File: config.mk
export PLATFORM = ihp-sg13g2
export DESIGN_NAME = ahb_slave_if_flat
export DESIGN_NICKNAME = d
export VERILOG_FILES = /design/src/rtl/ahb_slave_if_if.sv /design/src/rtl/ahb_slave_if.sv /design/src/flat_wrapper.sv
export SDC_FILE = /design/constraint.sdc
export NUM_CORES = 1
export LEC_CHECK = 0
export ABC_AREA = 1
export BUFFER_PORTS_ARGS = -buffer_cell sg13g2_buf_1
export CORE_ASPECT_RATIO = 0.75
export CORE_MARGIN = 20
export CORE_UTILIZATION = 52
export CTS_CLUSTER_DIAMETER = 80
export DETAILED_ROUTE_END_ITERATION = 16
export PLACE_DENSITY = 0.95
export SYNTH_ARGS = -nofsm -noshare
export SYNTH_HDL_FRONTEND = slang
export SYNTH_SLANG_ARGS = --single-unit
File: constraint.sdc
create_clock -name hclk -period 8 [get_ports hclk]
set_input_delay 1.6 -clock hclk [delete_from_list [all_inputs] [get_ports hclk]]
set_output_delay 1.6 -clock hclk [all_outputs]
set_load 0.05 [all_outputs]
File: src/rtl/ahb_slave_if_if.sv
//------------------------------------------------------------------------------
// Module      : ahb_slave_if_if
// Description : AHB-Lite slave bus plus APB-side request/response handshake
//               bundle for the AHB-APB bridge front end.
// Revision    : 1.0 - initial release
//------------------------------------------------------------------------------
`default_nettype none

interface ahb_slave_if_if #(
   parameter int NUM_SLV = 3
) ();
   // AHB-Lite address/data phase
   logic               hwrite;
   logic               hready_in;
   logic [1:0]         htrans;
   logic [2:0]         hsize;
   logic [31:0]        haddr;
   logic [31:0]        hwdata;
   logic               hreadyout;
   logic               hresp;
   logic [31:0]        hrdata;
   // APB-side request
   logic               req_valid;
   logic               req_ready;
   logic               req_write;
   logic [31:0]        req_addr;
   logic [31:0]        req_wdata;
   logic [3:0]         req_strb;
   logic [NUM_SLV-1:0] req_sel;
   // APB-side response
   logic               rsp_valid;
   logic [31:0]        rsp_rdata;

   // AHB master / APB responder side (drives the bridge)
   modport master (
      output hwrite, hready_in, htrans, hsize, haddr, hwdata,
      output req_ready, rsp_valid, rsp_rdata,
      input  hreadyout, hresp, hrdata,
      input  req_valid, req_write, req_addr, req_wdata, req_strb, req_sel
   );

   // Bridge front end
   modport slave (
      input  hwrite, hready_in, htrans, hsize, haddr, hwdata,
      input  req_ready, rsp_valid, rsp_rdata,
      output hreadyout, hresp, hrdata,
      output req_valid, req_write, req_addr, req_wdata, req_strb, req_sel
   );
endinterface

`default_nettype wire

File: src/rtl/ahb_slave_if.sv
//------------------------------------------------------------------------------
// Module      : ahb_slave_if
// Description : AHB-Lite slave front end of the AHB-APB bridge. Decodes the
//               address phase, issues one request to the APB side and stalls
//               the bus until the response returns; illegal transfers get a
//               two-cycle ERROR response and no request.
// Revision    : 1.0 - initial release
//------------------------------------------------------------------------------
`default_nettype none

module ahb_slave_if #(
   parameter int          NUM_SLV   = 3,
   parameter logic [31:0] BASE_ADDR = 32'h8000_0000,
   parameter logic [31:0] SLV_SPAN  = 32'h0400_0000
) (
   input  logic          hclk,
   input  logic          hreset,
   ahb_slave_if_if.slave bus
);

   typedef enum logic [2:0] {
      S_IDLE = 3'd0,
      S_DATA = 3'd1,
      S_REQ  = 3'd2,
      S_WAIT = 3'd3,
      S_DONE = 3'd4,
      S_ERR1 = 3'd5,
      S_ERR2 = 3'd6
   } state_t;

   state_t             state;
   logic [NUM_SLV-1:0] dec_sel;
   logic               in_map;
   logic               aligned;
   logic               legal;
   logic [3:0]         dec_strb;
   logic               accept;

   // Half-open region compare per peripheral; 33-bit math keeps the top
   // region's upper bound from wrapping.
   for (genvar k = 0; k < NUM_SLV; k++) begin : g_region
      localparam logic [32:0] LO = {1'b0, BASE_ADDR} + 33'(k) * {1'b0, SLV_SPAN};
      localparam logic [32:0] HI = LO + {1'b0, SLV_SPAN};
      assign dec_sel[k] = ({1'b0, bus.haddr} >= LO) && ({1'b0, bus.haddr} < HI);
   end

   assign in_map = |dec_sel;
   assign legal  = in_map && aligned;
   // hreadyout is only high in IDLE/DONE/ERR2, so it doubles as the state gate
   assign accept = bus.hreadyout && bus.hready_in && (bus.htrans >= 2'd2);

   // Size legality, alignment and byte-lane decode of the address phase
   always_comb begin
      aligned  = 1'b0;
      dec_strb = 4'b1111;
      case (bus.hsize)
         3'd0: begin
            aligned  = 1'b1;
            dec_strb = 4'b0001 << bus.haddr[1:0];
         end
         3'd1: begin
            aligned  = ~bus.haddr[0];
            dec_strb = 4'b0011 << {bus.haddr[1], 1'b0};
         end
         3'd2: begin
            aligned  = (bus.haddr[1:0] == 2'b00);
            dec_strb = 4'b1111;
         end
         default: begin
            aligned  = 1'b0;
            dec_strb = 4'b1111;
         end
      endcase
   end

   // Transfer FSM with registered bus and request outputs
   always_ff @(posedge hclk or posedge hreset) begin
      if (hreset) begin
         state         <= S_IDLE;
         bus.hreadyout <= 1'b1;
         bus.hresp     <= 1'b0;
         bus.hrdata    <= '0;
         bus.req_valid <= 1'b0;
         bus.req_write <= 1'b0;
         bus.req_addr  <= '0;
         bus.req_wdata <= '0;
         bus.req_strb  <= '0;
         bus.req_sel   <= '0;
      end else begin
         case (state)
            // IDLE, DONE and ERR2 all accept a new address phase; a transfer
            // taken here goes straight to DATA with no extra bubble.
            S_IDLE, S_DONE, S_ERR2: begin
               if (accept) begin
                  bus.req_write <= bus.hwrite;
                  bus.req_addr  <= bus.haddr;
                  bus.req_sel   <= dec_sel;
                  bus.req_strb  <= dec_strb;
                  bus.hreadyout <= 1'b0;
                  if (legal) begin
                     state     <= S_DATA;
                     bus.hresp <= 1'b0;
                  end else begin
                     state     <= S_ERR1;
                     bus.hresp <= 1'b1;
                  end
               end else begin
                  state         <= S_IDLE;
                  bus.hreadyout <= 1'b1;
                  bus.hresp     <= 1'b0;
               end
            end
            S_DATA: begin
               if (bus.req_write) begin
                  bus.req_wdata <= bus.hwdata;
               end
               bus.req_valid <= 1'b1;
               state         <= S_REQ;
            end
            S_REQ: begin
               if (bus.req_ready) begin
                  bus.req_valid <= 1'b0;
                  state         <= S_WAIT;
               end
            end
            S_WAIT: begin
               if (bus.rsp_valid) begin
                  if (!bus.req_write) begin
                     bus.hrdata <= bus.rsp_rdata;
                  end
                  bus.hreadyout <= 1'b1;
                  state         <= S_DONE;
               end
            end
            S_ERR1: begin
               bus.hreadyout <= 1'b1;
               bus.hresp     <= 1'b1;
               state         <= S_ERR2;
            end
            default: begin
               state         <= S_IDLE;
               bus.hreadyout <= 1'b1;
               bus.hresp     <= 1'b0;
               bus.req_valid <= 1'b0;
            end
         endcase
      end
   end

endmodule

`default_nettype wire

File: src/flat_wrapper.sv
// flat-port wrapper written by rule: the top's interface ports become plain ports
module ahb_slave_if_flat 
#(
   parameter int          NUM_SLV   = 3,
   parameter logic [31:0] BASE_ADDR = 32'h8000_0000,
   parameter logic [31:0] SLV_SPAN  = 32'h0400_0000
)
  (hclk, hreset, bus_hwrite, bus_hready_in, bus_htrans, bus_hsize, bus_haddr, bus_hwdata, bus_req_ready, bus_rsp_valid, bus_rsp_rdata, bus_hreadyout, bus_hresp, bus_hrdata, bus_req_valid, bus_req_write, bus_req_addr, bus_req_wdata, bus_req_strb, bus_req_sel);
  ahb_slave_if_if #(.NUM_SLV(NUM_SLV)) bus_i ();
  input  logic hclk;
  input  logic hreset;
  input wire logic [$bits(bus_i.hwrite)-1:0] bus_hwrite;
  input wire logic [$bits(bus_i.hready_in)-1:0] bus_hready_in;
  input wire logic [$bits(bus_i.htrans)-1:0] bus_htrans;
  input wire logic [$bits(bus_i.hsize)-1:0] bus_hsize;
  input wire logic [$bits(bus_i.haddr)-1:0] bus_haddr;
  input wire logic [$bits(bus_i.hwdata)-1:0] bus_hwdata;
  input wire logic [$bits(bus_i.req_ready)-1:0] bus_req_ready;
  input wire logic [$bits(bus_i.rsp_valid)-1:0] bus_rsp_valid;
  input wire logic [$bits(bus_i.rsp_rdata)-1:0] bus_rsp_rdata;
  output wire logic [$bits(bus_i.hreadyout)-1:0] bus_hreadyout;
  output wire logic [$bits(bus_i.hresp)-1:0] bus_hresp;
  output wire logic [$bits(bus_i.hrdata)-1:0] bus_hrdata;
  output wire logic [$bits(bus_i.req_valid)-1:0] bus_req_valid;
  output wire logic [$bits(bus_i.req_write)-1:0] bus_req_write;
  output wire logic [$bits(bus_i.req_addr)-1:0] bus_req_addr;
  output wire logic [$bits(bus_i.req_wdata)-1:0] bus_req_wdata;
  output wire logic [$bits(bus_i.req_strb)-1:0] bus_req_strb;
  output wire logic [$bits(bus_i.req_sel)-1:0] bus_req_sel;
  assign bus_i.hwrite = bus_hwrite;
  assign bus_i.hready_in = bus_hready_in;
  assign bus_i.htrans = bus_htrans;
  assign bus_i.hsize = bus_hsize;
  assign bus_i.haddr = bus_haddr;
  assign bus_i.hwdata = bus_hwdata;
  assign bus_i.req_ready = bus_req_ready;
  assign bus_i.rsp_valid = bus_rsp_valid;
  assign bus_i.rsp_rdata = bus_rsp_rdata;
  assign bus_hreadyout = bus_i.hreadyout;
  assign bus_hresp = bus_i.hresp;
  assign bus_hrdata = bus_i.hrdata;
  assign bus_req_valid = bus_i.req_valid;
  assign bus_req_write = bus_i.req_write;
  assign bus_req_addr = bus_i.req_addr;
  assign bus_req_wdata = bus_i.req_wdata;
  assign bus_req_strb = bus_i.req_strb;
  assign bus_req_sel = bus_i.req_sel;
  ahb_slave_if #(.NUM_SLV(NUM_SLV), .BASE_ADDR(BASE_ADDR), .SLV_SPAN(SLV_SPAN)) u_core (.hclk(hclk), .hreset(hreset), .bus(bus_i));
endmodule
File: ihp-sg13g2_excerpts/config.mk
# Some lines of ihp-sg13g2/config.mk
# The design's config.mk overrides what is set with ?=.
export DONT_USE_CELLS += \
sg13g2_lgcp_1 \
sg13g2_sighold \
sg13g2_slgcp_1 \
sg13g2_dfrbp_2
export MIN_ROUTING_LAYER    ?= Metal2
export MAX_ROUTING_LAYER    ?= Metal5
File: ihp-sg13g2_excerpts/tech.lef
# Some lines of ihp-sg13g2/lef/sg13g2_tech.lef
LAYER Metal2
  TYPE ROUTING ;
  DIRECTION VERTICAL ;
  PITCH 0.48 ;
  WIDTH 0.20 ;
END Metal2
LAYER Metal3
  TYPE ROUTING ;
  DIRECTION HORIZONTAL ;
  PITCH 0.42 ;
  WIDTH 0.20 ;
END Metal3
LAYER Metal4
  TYPE ROUTING ;
  DIRECTION VERTICAL ;
  PITCH 0.48 ;
  WIDTH 0.20 ;
END Metal4
LAYER Metal5
  TYPE ROUTING ;
  DIRECTION HORIZONTAL ;
  PITCH 0.42 ;
  WIDTH 0.20 ;
END Metal5
# Some lines of ihp-sg13g2/lef/sg13g2_stdcell.lef
SITE CoreSite
  CLASS CORE ;
  SIZE 0.48 BY 3.78 ;
END CoreSite
File: ihp-sg13g2_excerpts/setRC.tcl
# Some lines of ihp-sg13g2/setRC.tcl
# Resistance in kohm and capacitance in pF, per um of wire. Final timing uses extracted values instead.
set_layer_rc -layer Metal2 -resistance 2.53519E-03 -capacitance 1.69121E-04
set_layer_rc -layer Metal3 -resistance 1.54329E-03 -capacitance 1.82832E-04
set_layer_rc -layer Metal4 -resistance 6.31424E-04 -capacitance 1.66454E-04
set_layer_rc -layer Metal5 -resistance 6.84051E-04 -capacitance 8.57431E-05
set_wire_rc -signal -resistance 2.07259E-03 -capacitance 1.73072E-04
set_wire_rc -clock -resistance 2.48603E-03 -capacitance 1.44812E-04
File: ihp-sg13g2_excerpts/cells.lib
/* An excerpt, not the whole library; the values are those that the flow read. It holds, for a
   selection of cell families, the type with the most total area after synthesis of the first run.
   Some cells of the worst setup path after synthesis of the first run are included. Delay tables
   are given for some arcs of that path, cut to the rows and columns near its slews and loads.
   Everything else is left out. */
/* ihp-sg13g2/lib/sg13g2_stdcell_typ_1p20V_25C.lib */
library (sg13g2_stdcell_typ_1p20V_25C) {
  delay_model : table_lookup;
  capacitive_load_unit (1,pf);
  leakage_power_unit : "1pW";
  time_unit : "1ns";
  voltage_unit : "1V";
  nom_temperature : 25;
  nom_voltage : 1.2;
  operating_conditions (sg13g2_stdcell_typ_1p20V_25C) {
    process : 1;
    temperature : 25;
    voltage : 1.2;
  }
  lu_table_template (TIMING_DELAY_7x7ds1) {
    variable_1 : input_net_transition;
    variable_2 : total_output_net_capacitance;
  }
  cell (sg13g2_buf_2) {
    area : 9.072;
    pin (X) {
      direction : "output";
      function : "A";
      timing () {
        related_pin : "A";
        timing_sense : positive_unate;
        timing_type : combinational;
        cell_fall (TIMING_DELAY_7x7ds1) {
          index_1 ("0.0186, 0.0966");
          index_2 ("0.001, 0.0468");
          values ( \
            "0.0610477, 0.122568", \
            "0.0973287, 0.160149" \
          );
        }
      }
    }
    pin (A) {
      direction : "input";
      capacitance : 0.00261926;
    }
  }
  cell (sg13g2_buf_4) {
    area : 14.5152;
    pin (X) {
      direction : "output";
      function : "A";
      timing () {
        related_pin : "A";
        timing_sense : positive_unate;
        timing_type : combinational;
        cell_fall (TIMING_DELAY_7x7ds1) {
          index_1 ("0.0186, 0.0966, 0.174");
          index_2 ("0.001, 0.0936");
          values ( \
            "0.0624446, 0.126646", \
            "0.0998451, 0.165055", \
            "0.124525, 0.191821" \
          );
        }
      }
    }
    pin (A) {
      direction : "input";
      capacitance : 0.00370215;
    }
  }
  cell (sg13g2_dfrbpq_1) {
    area : 48.9888;
    cell_leakage_power : 510.516;
    pin (Q) {
      direction : "output";
      function : "IQ";
    }
    pin (CLK) {
      direction : "input";
      capacitance : 0.00276968;
    }
    pin (D) {
      direction : "input";
      capacitance : 0.00141962;
    }
    pin (RESET_B) {
      direction : "input";
      capacitance : 0.00508666;
    }
    ff (IQ,IQN) {
      clear : "RESET_B'";
      clocked_on : "CLK";
      next_state : "D";
    }
  }
  cell (sg13g2_mux2_1) {
    area : 18.144;
    cell_leakage_power : 246.339;
    pin (X) {
      direction : "output";
      function : "(!S*A0)+(S*A1)";
    }
    pin (A0) {
      direction : "input";
      capacitance : 0.00278055;
    }
    pin (A1) {
      direction : "input";
      capacitance : 0.00288461;
    }
    pin (S) {
      direction : "input";
      capacitance : 0.00505031;
    }
  }
  cell (sg13g2_nand2_1) {
    area : 7.2576;
    cell_leakage_power : 81.2456;
    pin (Y) {
      direction : "output";
      function : "!(A*B)";
      timing () {
        related_pin : "A";
        timing_sense : negative_unate;
        timing_type : combinational;
        cell_rise (TIMING_DELAY_7x7ds1) {
          index_1 ("0.0186, 0.0966, 0.174");
          index_2 ("0.001, 0.0234");
          values ( \
            "0.022718, 0.0868603", \
            "0.0437056, 0.129513", \
            "0.0541793, 0.163308" \
          );
        }
      }
    }
    pin (A) {
      direction : "input";
      capacitance : 0.00288593;
    }
    pin (B) {
      direction : "input";
      capacitance : 0.00297812;
    }
  }
  cell (sg13g2_nand2b_2) {
    area : 14.5152;
    pin (Y) {
      direction : "output";
      function : "!(!A_N*B)";
      timing () {
        related_pin : "A_N";
        timing_sense : positive_unate;
        timing_type : combinational;
        cell_fall (TIMING_DELAY_7x7ds1) {
          index_1 ("0.0186, 0.0966");
          index_2 ("0.001, 0.0468, 0.078");
          values ( \
            "0.0842136, 0.188233, 0.254974", \
            "0.122387, 0.226631, 0.293458" \
          );
        }
      }
    }
    pin (A_N) {
      direction : "input";
      capacitance : 0.00219968;
    }
    pin (B) {
      direction : "input";
      capacitance : 0.00561566;
    }
  }
  cell (sg13g2_nand3_1) {
    area : 9.072;
    pin (Y) {
      direction : "output";
      function : "!(A*B*C)";
      timing () {
        related_pin : "C";
        timing_sense : negative_unate;
        timing_type : combinational;
        cell_fall (TIMING_DELAY_7x7ds1) {
          index_1 ("0.0186, 0.0966");
          index_2 ("0.001, 0.0234");
          values ( \
            "0.0571511, 0.192513", \
            "0.0828929, 0.223763" \
          );
        }
      }
    }
    pin (A) {
      direction : "input";
      capacitance : 0.00287977;
    }
    pin (B) {
      direction : "input";
      capacitance : 0.00300949;
    }
    pin (C) {
      direction : "input";
      capacitance : 0.00297917;
    }
  }
}
# Word-level counts from Yosys, hierarchy flattened
# Index checks and enable logic that the tools add are counted.
dict set report totals {
  ff_bits 110
  output_inout_bits 107
  elab_cells 68
}
dict set report op_classes {
  magnitude_cmp 7
  n_eq_ne 10
  shifts 2
  mux 15
  bitwise 4
  n_reduce_logical 20
}
# op count
set op_table {}
lappend op_table {{>= comparator 32 bit (second input constant)} 3}
lappend op_table {{< comparator 32 bit (second input constant)} 3}
lappend op_table {{case mux 3 bit (5 select lines)} 1}
lappend op_table {{two-way mux 3 bit} 4}
lappend op_table {{case mux 1 bit (3 select lines)} 4}
lappend op_table {{AND reduction 2 bit} 5}
lappend op_table {{== test 3 x 2 -> 1 bit (second input constant)} 3}
lappend op_table {{== test 3 bit (second input constant)} 3}
lappend op_table {{OR reduction 3 bit} 3}
lappend op_table {{case mux 4 bit (2 select lines)} 1}
lappend op_table {{== test 3 x 1 -> 1 bit (second input constant)} 2}
lappend op_table {{logical AND 1 bit} 6}
lappend op_table {{zero test 3 bit} 2}
lappend op_table {{two-way mux 1 bit} 5}
lappend op_table {{OR reduction 5 bit} 1}
lappend op_table {{!= test 2 bit (second input constant)} 2}
lappend op_table {{inverter 1 bit} 4}
lappend op_table {{left shift 1 x 2 -> 4 bit (first input constant)} 1}
lappend op_table {{left shift 2 x 2 -> 4 bit (first input constant)} 1}
lappend op_table {{AND reduction 3 bit} 1}
lappend op_table {{>= comparator 2 bit (second input constant)} 1}
lappend op_table {{zero test 2 bit} 1}
lappend op_table {{OR reduction 2 bit} 1}

# Longest topological paths before layout
# Gate-level depths: netlist of the first run.
dict set report depth {
  word_depth 7
  ltp_mapped 9
  mapped_depth_nobuf 8
}

# Worst setup path before layout of the first run
# OpenSTA, ideal clock, no wires.
dict set report synth_path {
  path_type {input-to-reg}
  from {input port bus_hready_in}
  to {register u_core.bus.req_strb[2] (netlist name)}
  setup_ns 0.125
  arrival_ns 2.126
  required_time_ns 7.875
  setup_slack_ns 5.749
  stages 6
  path_buffers 2
  path_cell_list {nand3_1 > nand2b_2 > buf_4 > buf_2 > nand2_1 > nand3_1}
}
dict set report synth_via {
  elab_chain_cells 3
}
# element line_no
set synth_lines {}
lappend synth_lines {{from (decl)} flat_wrapper.sv:13} ;# input wire logic [$bits(bus_i.hready_in)-1:0] bus_hready_in;
lappend synth_lines {{logical AND 1 bit (2 in series)} ahb_slave_if.sv:50} ;# assign accept = bus.hreadyout && bus.hready_in && (bus.htrans >= 2'd2);
lappend synth_lines {{AND reduction 2 bit (no line)} n/a}
# Every way passes these cells.
# A chain may end at the register's enable or synchronous reset.

# Final worst setup path of the first run
dict set report layout_path {
  from {input port bus_hready_in}
  to {register u_core.bus.req_addr[12] (netlist name)}
}
dict set report layout_via {
  elab_chain_cells 3
}
# element line_no
set layout_lines {}
lappend layout_lines {{logical AND 1 bit (2 in series)} ahb_slave_if.sv:50}
lappend layout_lines {{AND reduction 2 bit (no line)} n/a}
# Every way passes these cells.

# Use of the excerpt's cells after synthesis of the first run
# cell_type count total_area_um2
set synth_cell_usage {}
lappend synth_cell_usage {dfrbpq_1 110 5388.8}
lappend synth_cell_usage {mux2_1 89 1614.8}
lappend synth_cell_usage {nand2_1 29 210.5}
lappend synth_cell_usage {nand3_1 10 90.7}
lappend synth_cell_usage {buf_4 4 58.1}
lappend synth_cell_usage {buf_2 5 45.4}
lappend synth_cell_usage {nand2b_2 1 14.5}
lappend synth_cell_usage {{other types (13)} 59 549.7}
lappend synth_cell_usage {{all cells} 307 7972.4}

# Cell delays on the worst setup path before layout of the first run
# OpenSTA, ideal clock, no wires.
dict set report synth_path_start {
  path_type {input-to-reg}
  input_arrival_ns 1.6000
}
# cell_type arc edges in_slew_ns fanout load_cap_pF cell_delay_ns
set synth_arcs {}
lappend synth_arcs {nand3_1 {C -> Y} {rise -> fall} 0.0000 1 0.0022 0.0580}
lappend synth_arcs {nand2b_2 {A_N -> Y} {fall -> fall} 0.0768 4 0.0115 0.1366}
lappend synth_arcs {buf_4 {A -> X} {fall -> fall} 0.0523 10 0.0430 0.1079}
lappend synth_arcs {buf_2 {A -> X} {fall -> fall} 0.0477 10 0.0284 0.1118}
lappend synth_arcs {nand2_1 {A -> Y} {fall -> rise} 0.0560 1 0.0031 0.0398}
lappend synth_arcs {nand3_1 {C -> Y} {rise -> fall} 0.0539 1 0.0014 0.0714}
dict set report synth_path_end {
  arrival_ns 2.1255
  required_time_ns 7.8747
  setup_slack_ns 5.7492
}

==> impl_metrics.yaml, run 1 <==
timing:
  report.final.hold_viol_count: 0
  fin_skew_ps: 5.15
  tightest_slew_ps: 431
  fin_crit_sh_pct: 33.7
  slew_violations: 0
  tns_ps: 0
  drv_fanout: 1
  fin_crit_ps: 2700
  rsz0062_at_grt: "false"
  maxSlewHeadroom_pct: 82.8
  fmax_mhz: 371
  post-route-worst-setup-slack_ps: 5300
  setup_viol_count_final: 0
global_route:
  grt_start_max_net_pins: 17
  antenna_found_initial: 0
  grt_use_total_pct: 8.88
  grt_pass1_wl_um: 26500
  grt_pass1_vias: 3498
  grt-ovfl-total: 0
logic_synthesis:
  synthMuxAreaShare_pct: 20.8
  yosys_most_used_dff: "dfrbpq_1"
  synth_comb_area_leader: "multiplexers"
  synth-seq-cells: 110
  synth_area_leaders: "dfrbpq_1 68%, mux2_1 20%, nand2_1 2.6%, o21ai_1 1.4%, nand3_1 1.1%"
  synth.top_cell.area_share_pct: 67.6
  synth_area_leader_cell: "dfrbpq_1"
  synth_compound_area_share_pct: 2.21
  synthTopCellsByCount: "110 x dfrbpq_1, 89 x mux2_1, 29 x nand2_1"
  ys_types: 20
  synth.avg_cell_area_sq_um: 26.0
  yosysSeqAreaShare_pct: 67.6
  synthSimpleGateAreaFrac_pct: 6.03
  ys_warn_count: 1
  synthMostInstantiatedCell: "dfrbpq_1"
  synthXorXnorAreaFrac_pct: 0
  synth_area_sq_mm: 0.00797
  synth_nets: 414
  syn_inst: 307
placement:
  pre_cts_ws_ps: 4990
  io_buffers: 212
  placed_cells: 538
  dp_hpwl_um: 15000
  gp_congestion: 0.594
setup_path:
  path_class: "input port to flop"
  r2r_end: "u_core.bus.req_addr[12]$_DFFE_PP0P_"
  max_stage_delay_ps: 260
  startpoint_type: "input port"
  critPathMaxFanout: 8
  ff2ff_path_depth: 10
  cp-endpoint: "u_core.bus.req_addr[12]$_DFFE_PP0P_"
  path_cells: "buf_1 -> nand3_1 -> nand2b_2 -> buf_1 -> buf_1 -> buf_1 -> buf_1 -> mux2_1"
  crit_required_ps: 8170
  timing.rr.start: "u_core.state[2]$_DFFE_PP0P_"
  worstPathArrival_ps: 2870
  cp_top_family: "buffers and inverters"
  worstSetupStartpoint: "bus_hready_in"
  endpoint_kind: "flop"
  path_buf_inv: 5
  crit_top_cell: "buf_1"
  worst-path-stages: 8
  crit_slowest_cell: "buf_1"
  r2r_slack_ps: 6340
clocking:
  cts_tree: "done"
  cts-root-buf: "buf_8"
  cts_resized: 0
  clock_path_buffers: 2
  clk_pin_slew_ps: 30
  cts_buffers: 17
  cts_hold_buf: 0
  cts_sinks: 110
  clk_latency_ps: 290
  h-tree-depth: 4
  cts_setup_buffers: 0
detailed_routing:
  drcViolationCount: 0
  via_per_inst: 5.66
  drtIter0Drc: 165
  wl_per_cell_um: 31.9
  drt-pass1-iter-count: 4
  vias: 3150
  drtAntennaViolNets: 0
  wl_um: 17800
power:
  ir_worst_vdd_v: 0.00340
  p_leak_nw: 347
  power.density_mw_per_mm2: 240
cells_and_area:
  n_fill_cell: 612
  drive_above_1_share_pct: 4.85
  seq_area_sq_mm: 0.00539
  fin_nets: 664
  antennaDiodeCount: 0
  syn_to_final_growth_pct: 29.5
  multi_input_area_sq_mm: 0.00231
  final_cells: 557
die:
  tapCellCount: 0
  fp.dieH_um: 147
  rows: 27
  placeableCoreArea_sq_mm: 0.0145
  die_area_sq_mm: 0.0269
  ioPinCount: 214
  start_util_pct: 54.8
  die_w_um: 183
run_status:
  violations: "fanout limit"
  outcome: "finished with violations"
run:
  max-cap-violations: 0
hold_path:
  hold_path.class: "flop to flop"
==> registers in the layout, indices dropped and copies added (netlist names) <==
name	count
u_core.bus.hrdata	32
u_core.bus.hreadyout	1
u_core.bus.hresp	1
u_core.bus.req_addr	32
u_core.bus.req_sel	3
u_core.bus.req_strb	4
u_core.bus.req_valid	1
u_core.bus.req_wdata	32
u_core.bus.req_write	1
u_core.state	3
==> worst min-delay path by stage <==
stage / depth (start not counted) / startpoint / slack, ps / end
finish: 2 / u_core.bus.req_addr[1]$_DFFE_PP0P_ / 290 / u_core.bus.req_addr[1]$_DFFE_PP0P_
global route: 2 / u_core.bus.req_addr[1]$_DFFE_PP0P_ / 310 / u_core.bus.req_addr[1]$_DFFE_PP0P_
CTS: 2 / u_core.bus.req_addr[27]$_DFFE_PP0P_ / 290 / u_core.bus.req_addr[27]$_DFFE_PP0P_
detailed placement: 2 / u_core.bus.req_addr[27]$_DFFE_PP0P_ / 280 / u_core.bus.req_addr[27]$_DFFE_PP0P_
global placement: 2 / u_core.bus.req_valid$_DFFE_PP0P_ / 270 / u_core.bus.req_valid$_DFFE_PP0P_
floorplan: 2 / u_core.bus.hreadyout$_DFFE_PP1P_ / 270 / u_core.bus.hreadyout$_DFFE_PP1P_
==> report_power, final <==
group	internal, mW	switching (mW)	total, mW
registers	1.10	0.0859	1.19
logic	0.248	0.593	0.841
clock network	0.300	0.148	0.448
total	1.65	0.828	2.48
==> cells in the final DEF, fill, tap and decap left out <==
cell type  instances
buf_1            243
dfrbpq_1         110
mux2_1            89
nand2_1           29
inv_1             18
buf_16            16
o21ai_1           12
nand3_1           10
nor2_1             7
a21oi_1            5
nor2_2             4
nand2_2            2
nor2b_1            2
nand2b_1           2
a22oi_1            2
mux2_2             2
inv_4              1
nand2b_2           1
nand3b_1           1
buf_8              1
==> layout make-up <==
| type | count | area share [%] |
|---|---|---|
| Multi-Input combinational cell | 168 | 22.4 |
| Sequential cell | 110 | 52.2 |
| Timing Repair Buffer | 243 | 17.1 |
| Clock buffer | 17 | 7.26 |
| Inverter | 17 | 0.949 |
| Clock inverter | 2 | 0.105 |
==> cells by family (layout without fill, tap and decap cells) <==
family                 after synthesis  in the layout
AO/OA/AOI/OAI                       19             19
buffers and inverters               29            279
flip-flops                         110            110
multiplexers                        91             91
AND/OR/NAND/NOR                     58             58
==> worst register-to-register path, stage by stage (launching register included) <==
cell and delay [ps]:
dfrbpq_1 220, inv_4 40, nand2_2 70, inv_1 60, nor2_2 40, nand2b_2 60
buf_1 160, buf_1 220, buf_1 200, buf_1 260, mux2_1 220
==> through the flow <==
stage | utilization [%] | hold slack, ps | power (mW) | instance area [sq um]
2_1_floorplan | - | 268 | 1.82 | 7970
3_3_place_gp | 65.7 | 274 | 2.01 | 9560
3_5_place_dp | 65.7 | 283 | 2.04 | 9560
4_1_cts | 70.9 | 292 | 2.50 | 10300
5_1_grt | 70.9 | 310 | 2.57 | 10300
6_report | 70.9 | 290 | 2.48 | 10300
==> metal layers <==
layer   global-route usage, %  wire length (um)  part of all wire [%]
Metal4                      0               146                  0.82
Metal5                      0                 5                 0.028
Metal3                   13.6              7800                    44
Metal2                   23.1              9830                    55
(Power assumes the default switching activity.)
==> run 2: changes to the inputs <==
- ABC_AREA: 1 -> 0
- CORE_UTILIZATION: 52 -> 48
- PLACE_DENSITY: 0.95 -> 0.94
- clock period: 8 -> 2.5 ns (I/O delays scaled with it)
==> run 2 against run 1 <==
Net effect:
- the run still ends with fanout limit unresolved
- wire length up 0.33%
- clock power grew to 3.2 times the previous value
- final area down 0.12%
- critical path depth is 2 lower
- sequential cell count stayed put
- final cell count shrank 3.1%
- core utilization down 5.5 points
- register-to-register slack lost 5300 ps
- clock skew shrank 1.0 ps
- sequential share of layout area up 0.064 points
- largest cell class unchanged
- largest power group unchanged
- highest routed layer is now Metal4
==> impl_metrics.yaml, run 2 <==
cells_and_area:
  syn_to_final_growth_pct: 28.6
  drive_above_1_share_pct: 4.44
  stdcell_area_sq_mm: 0.0103
  n_fill_cell: 713
  top_regs: "u_core.bus.hrdata (32), u_core.bus.req_addr (32), u_core.bus.req_wdata (32)"
  final_cell_mix: "246 x buf_1, 110 x dfrbpq_1, 93 x mux2_1, 16 x buf_16, 15 x o21ai_1"
  layout_commonest_cell: "buf_1"
  fin_nets: 647
  multi_input_area_sq_mm: 0.00229
  seq_area_sq_mm: 0.00539
  antennaDiodeCount: 0
global_route:
  grt-ovfl-total: 0
  grt_pass1_vias: 3480
  antenna_found_initial: 0
  grt_use_total_pct: 8.32
  grt_pass1_wl_um: 26800
  grt_start_max_net_pins: 17
logic_synthesis:
  synth.avg_cell_area_sq_um: 27.7
  synth_area_leaders: "dfrbpq_1 67%, mux2_1 21%, buf_8 2.4%, o21ai_1 1.7%, nand2_1 0.81%"
  synthMostInstantiatedCell: "dfrbpq_1"
  synth.top_cell.area_share_pct: 67.2
  synth_area_sq_mm: 0.00802
  ys_types: 28
  synthTopCellsByCount: "110 x dfrbpq_1, 93 x mux2_1, 15 x o21ai_1"
  synth_area_leader_cell: "dfrbpq_1"
  ys_warn_count: 1
  yosysSeqAreaShare_pct: 67.2
  syn_inst: 289
  yosys_most_used_dff: "dfrbpq_1"
  synth_nets: 396
  synth-seq-cells: 110
run_status:
  outcome: "finished with violations"
  violations: "fanout limit"
die:
  die_area_sq_mm: 0.0288
  die_w_um: 189
  tapCellCount: 0
  rows: 28
  ioPinCount: 214
  fp.dieH_um: 152
  start_util_pct: 50.9
  placeableCoreArea_sq_mm: 0.0157
setup_path:
  crit_required_ps: 2670
  startpoint_type: "flop"
  ff2ff_path_depth: 6
  worstPathArrival_ps: 1670
  critPathMaxFanout: 8
  endpoint_kind: "flop"
  path_class: "flop to flop"
hold_path:
  min_path_cells: 2
  hold_path.class: "flop to flop"
clocking:
  cts_tree: "done"
  cts_resized: 0
  clk_pin_slew_ps: 30
  cts_buffers: 17
  cts_sinks: 110
  cts_setup_buffers: 0
  clk_latency_ps: 290
  h-tree-depth: 4
  cts_hold_buf: 0
  clock_path_buffers: 2
  cts-root-buf: "buf_8"
timing:
  drv_fanout: 1
  setup_viol_count_final: 0
  rsz0062_at_grt: "false"
  fin_skew_ps: 4.10
  finalHoldWorstSlack_ps: 285
  slew_violations: 0
  fin_crit_ps: 1500
  tns_ps: 0
  maxSlewHeadroom_pct: 81.8
  report.final.hold_viol_count: 0
  tightest_slew_ps: 457
  fin_crit_sh_pct: 59.9
  fmax_mhz: 668
detailed_routing:
  drt-pass1-iter-count: 4
  drtIter0Drc: 158
  wl_um: 17800
  drtAntennaViolNets: 0
  wl_per_cell_um: 33.0
  via_per_inst: 5.68
  vias: 3067
  drcViolationCount: 0
run:
  max-cap-violations: 0
placement:
  dp_hpwl_um: 15000
  io_buffers: 212
  placed_area_sq_mm: 0.00955
  gp_congestion: 0.614
power:
  power.density_mw_per_mm2: 765
  p_leak_nw: 419
  power_mw: 7.89
  ir_worst_vdd_v: 0.00605
[run 2: area by class of cell]
class / instances / area share (%)
Clock buffer: 17 / 7.27
Clock inverter: 2 / 0.106
Inverter: 10 / 0.669
Multi-Input combinational cell: 154 / 22.2
Sequential cell: 110 / 52.3
Timing Repair Buffer: 247 / 17.5
[run 2: per-stage QoR]
stage	utilization, %	cells	setup WS (ps)
CTS	65.5	540	1010
finish	65.5	540	1000
floorplan	-	289	829
global route	65.5	540	888
detailed placement	60.6	521	764
global placement	60.6	521	795
[run 2: critical path, stage by stage (launching register included)]
cell      delay, ps
dfrbpq_1        270
inv_1            80
nor2_1          120
and3_1          290
buf_4           190
buf_1           220
mux2_1          220
[run 2: report_power, final]
part	internal, mW	switching, mW
Clock	0.959	0.482
Combinational	0.777	1.86
Sequential	3.52	0.293
Total	5.26	2.63
[run 2: worst paths after layout]
kind	slack (ps)	from	endpoint
setup / recovery	1000	u_core.state[1]$_DFFE_PP0P_	u_core.bus.hrdata[10]$_DFFE_PP0P_
min in group asynchronous	610	hreset	u_core.bus.hrdata[2]$_DFFE_PP0P_
hold / removal	280	u_core.bus.req_addr[1]$_DFFE_PP0P_	u_core.bus.req_addr[1]$_DFFE_PP0P_
hold reg to reg	280	u_core.bus.req_addr[1]$_DFFE_PP0P_	u_core.bus.req_addr[1]$_DFFE_PP0P_
setup reg to reg	1000	u_core.state[1]$_DFFE_PP0P_	u_core.bus.hrdata[10]$_DFFE_PP0P_
max in group asynchronous	1480	hreset	u_core.state[0]$_DFFE_PP0P_
[run 2: cells by family (layout without fill, tap and decap cells)]
kind of cell	after synthesis	in the layout	synth area share, %
multiplexers	95	95	21.5
AND/OR/NAND/NOR	31	31	3.51
AO/OA/AOI/OAI	28	28	3.53
buffers and inverters	25	276	4.23
flip-flops	110	110	67.2
[run 2: metal layers]
| layer | track usage, % | vias to the layer above | wire (um) |
|---|---|---|---|
| Metal2 | 20.5 | 1437 | 9630 |
| Metal4 | 0 | 0 | 43 |
| Metal3 | 13.5 | 19 | 8170 |
| Metal5 | 0 | - | 0 |
| Metal1 | - | 1611 | - |
==> run 3: changes to the inputs <==
- CORE_UTILIZATION: 48 -> 43
- PLACE_DENSITY: 0.94 -> 0.89
- clock period: 2.5 -> 1.3 ns (I/O delays scaled with it)
==> run 3 against run 2 <==
Net effect:
- clock power increased by 92%
- largest cell class unchanged
- the flow still finishes with violations (fanout limit)
- register-to-register slack got worse by 900 ps
- wire length decreased by 1.0%
- sequential power increased by 92%
- final cell count increased by 1.3%
- worst setup slack got worse by 900 ps
- first-iteration DRC count decreased by 22%
- sequential cell count unchanged
- combinational power increased by 93%
- die area increased by 8.8%
- critical path type unchanged
- clock skew decreased by 0.57 ps
- clock-buffer cell count unchanged
==> impl_metrics.yaml, run 3 (synthesis results as in run 2) <==
run_status:
  outcome: "finished with violations"
  violations: "fanout limit"
hold_path:
  min_path_cells: 2
  hold_path.class: "input port to flop"
detailed_routing:
  wl_metal3_um: 8670
  dr.max_layer_used: "Metal4"
  wl_metal4_um: 100
  wl_um: 17700
  metal2_length_um: 8890
  via_per_inst: 5.52
  drcViolationCount: 0
  drtIter0Drc: 124
  wl_per_cell_um: 32.3
  drtAntennaViolNets: 0
  drt-pass1-iter-count: 4
  vias: 3020
cells_and_area:
  final_cell_mix: "236 x buf_1, 109 x dfrbpq_1, 93 x mux2_1, 16 x buf_16, 16 x buf_2"
  n_fill_cell: 880
  drive_above_1_share_pct: 7.86
  antennaDiodeCount: 0
  top_regs: "u_core.bus.hrdata (32), u_core.bus.req_addr (32), u_core.bus.req_wdata (32)"
  fin_nets: 654
  final_cells: 547
  layout_commonest_cell: "buf_1"
  syn_to_final_growth_pct: 29.9
  seq_area_sq_mm: 0.00539
  multi_input_area_sq_mm: 0.00229
global_route:
  grt_pass1_vias: 3544
  grt_use_total_pct: 7.57
  grt_pass1_wl_um: 25900
  grt-ovfl-total: 0
  grt_start_max_net_pins: 17
  antenna_found_initial: 0
power:
  power.density_mw_per_mm2: 1460
  power_mw: 15.2
  ir_worst_vdd_v: 0.0123
  p_leak_nw: 544
die:
  ioPinCount: 214
  placeableCoreArea_sq_mm: 0.0179
  rows: 30
  die_w_um: 198
  start_util_pct: 44.9
  tapCellCount: 0
  die_area_sq_mm: 0.0313
  fp.dieH_um: 158
clocking:
  cts_sinks: 110
  cts_hold_buf: 0
  clk_latency_ps: 300
  cts_setup_buffers: 0
  clock_path_buffers: 2
  cts_resized: 2
  cts-root-buf: "buf_8"
  cts_tree: "done"
  cts_buffers: 17
  clk_pin_slew_ps: 30
  h-tree-depth: 4
setup_path:
  path_class: "flop to flop"
  path_buf_inv: 3
  worstPathArrival_ps: 1370
  crit_slowest_cell: "and3_2"
  critPathMaxFanout: 8
  cp_top_family: "simple AND/OR/NAND/NOR gates"
  worst-path-stages: 6
  endpoint_kind: "flop"
  path_cells: "inv_1 -> nor2_1 -> and3_2 -> buf_8 -> buf_2 -> mux2_1"
  crit_required_ps: 1480
  ff2ff_path_depth: 6
  startpoint_type: "flop"
  max_stage_delay_ps: 250
timing:
  slew_violations: 0
  post-route-worst-setup-slack_ps: 105
  tightest_slew_ps: 310
  fin_skew_ps: 3.54
  setup_viol_count_final: 0
  fmax_mhz: 837
  maxSlewHeadroom_pct: 87.6
  fin_crit_ps: 1190
  drv_fanout: 1
  rsz0062_at_grt: "false"
  fin_crit_sh_pct: 91.9
  report.final.hold_viol_count: 0
run:
  max-cap-violations: 0
placement:
  placed_cells: 528
  io_buffers: 212
  dp_hpwl_um: 14900
  pre_cts_ws_ps: -111
  gp_congestion: 0.611
[run 3: final cells by class]
type | count | area share [%]
clock inverters | 2 | 0.104
multi-input cells | 154 | 22.0
clock buffers | 17 | 7.19
inverters | 10 | 0.697
flip-flops and latches | 110 | 51.7
repair buffers | 254 | 18.3
[run 3: power breakdown]
| part | internal, mW | switching (mW) |
|---|---|---|
| Clock | 1.85 | 0.916 |
| Combinational | 1.53 | 3.57 |
| Sequential | 6.77 | 0.541 |
[run 3: worst register-to-register path, stage delays in order, from the launching register on]
cell and delay [ps]:
dfrbpq_1 220, inv_1 60, nor2_1 110, and3_2 250, buf_8 110, buf_2 140
mux2_1 190
[run 3: path summary, 6_finish.rpt]
check                                               startpoint                                    to  slack, ps
min reg2reg                u_core.bus.req_addr[26]$_DFFE_PP0P_   u_core.bus.req_addr[26]$_DFFE_PP0P_        280
min in group asynchronous                               hreset   u_core.bus.req_addr[17]$_DFFE_PP0P_        340
max reg2reg                        u_core.state[1]$_DFFE_PP0P_     u_core.bus.hrdata[29]$_DFFE_PP0P_        110
min                                              bus_haddr[26]     u_core.bus.req_sel[0]$_DFFE_PP0P_        140
max                                u_core.state[1]$_DFFE_PP0P_     u_core.bus.hrdata[29]$_DFFE_PP0P_        110
max in group asynchronous                               hreset  u_core.bus.req_wdata[23]$_DFFE_PP0P_        650
[run 3: metal layers]
| layer | GRT usage [%] | vias to the layer above |
|---|---|---|
| Metal5 | 0 | - |
| Metal4 | 0 | 0 |
| Metal3 | 13.2 | 15 |
| Metal2 | 17.7 | 1390 |
| Metal1 | - | 1615 |
[run 3: metrics by stage]
stage                     area, sq um  TNS, ps  hold WS [ps]  utilization, %
final                           10400        0           143            58.4
after global routing            10400        0           120            58.4
after CTS                       10400        0           129            58.4
after detailed placement         9660     -822           277            54.1
after global placement           9650        0           273            54.0
after floorplan                  8030        0           282               -
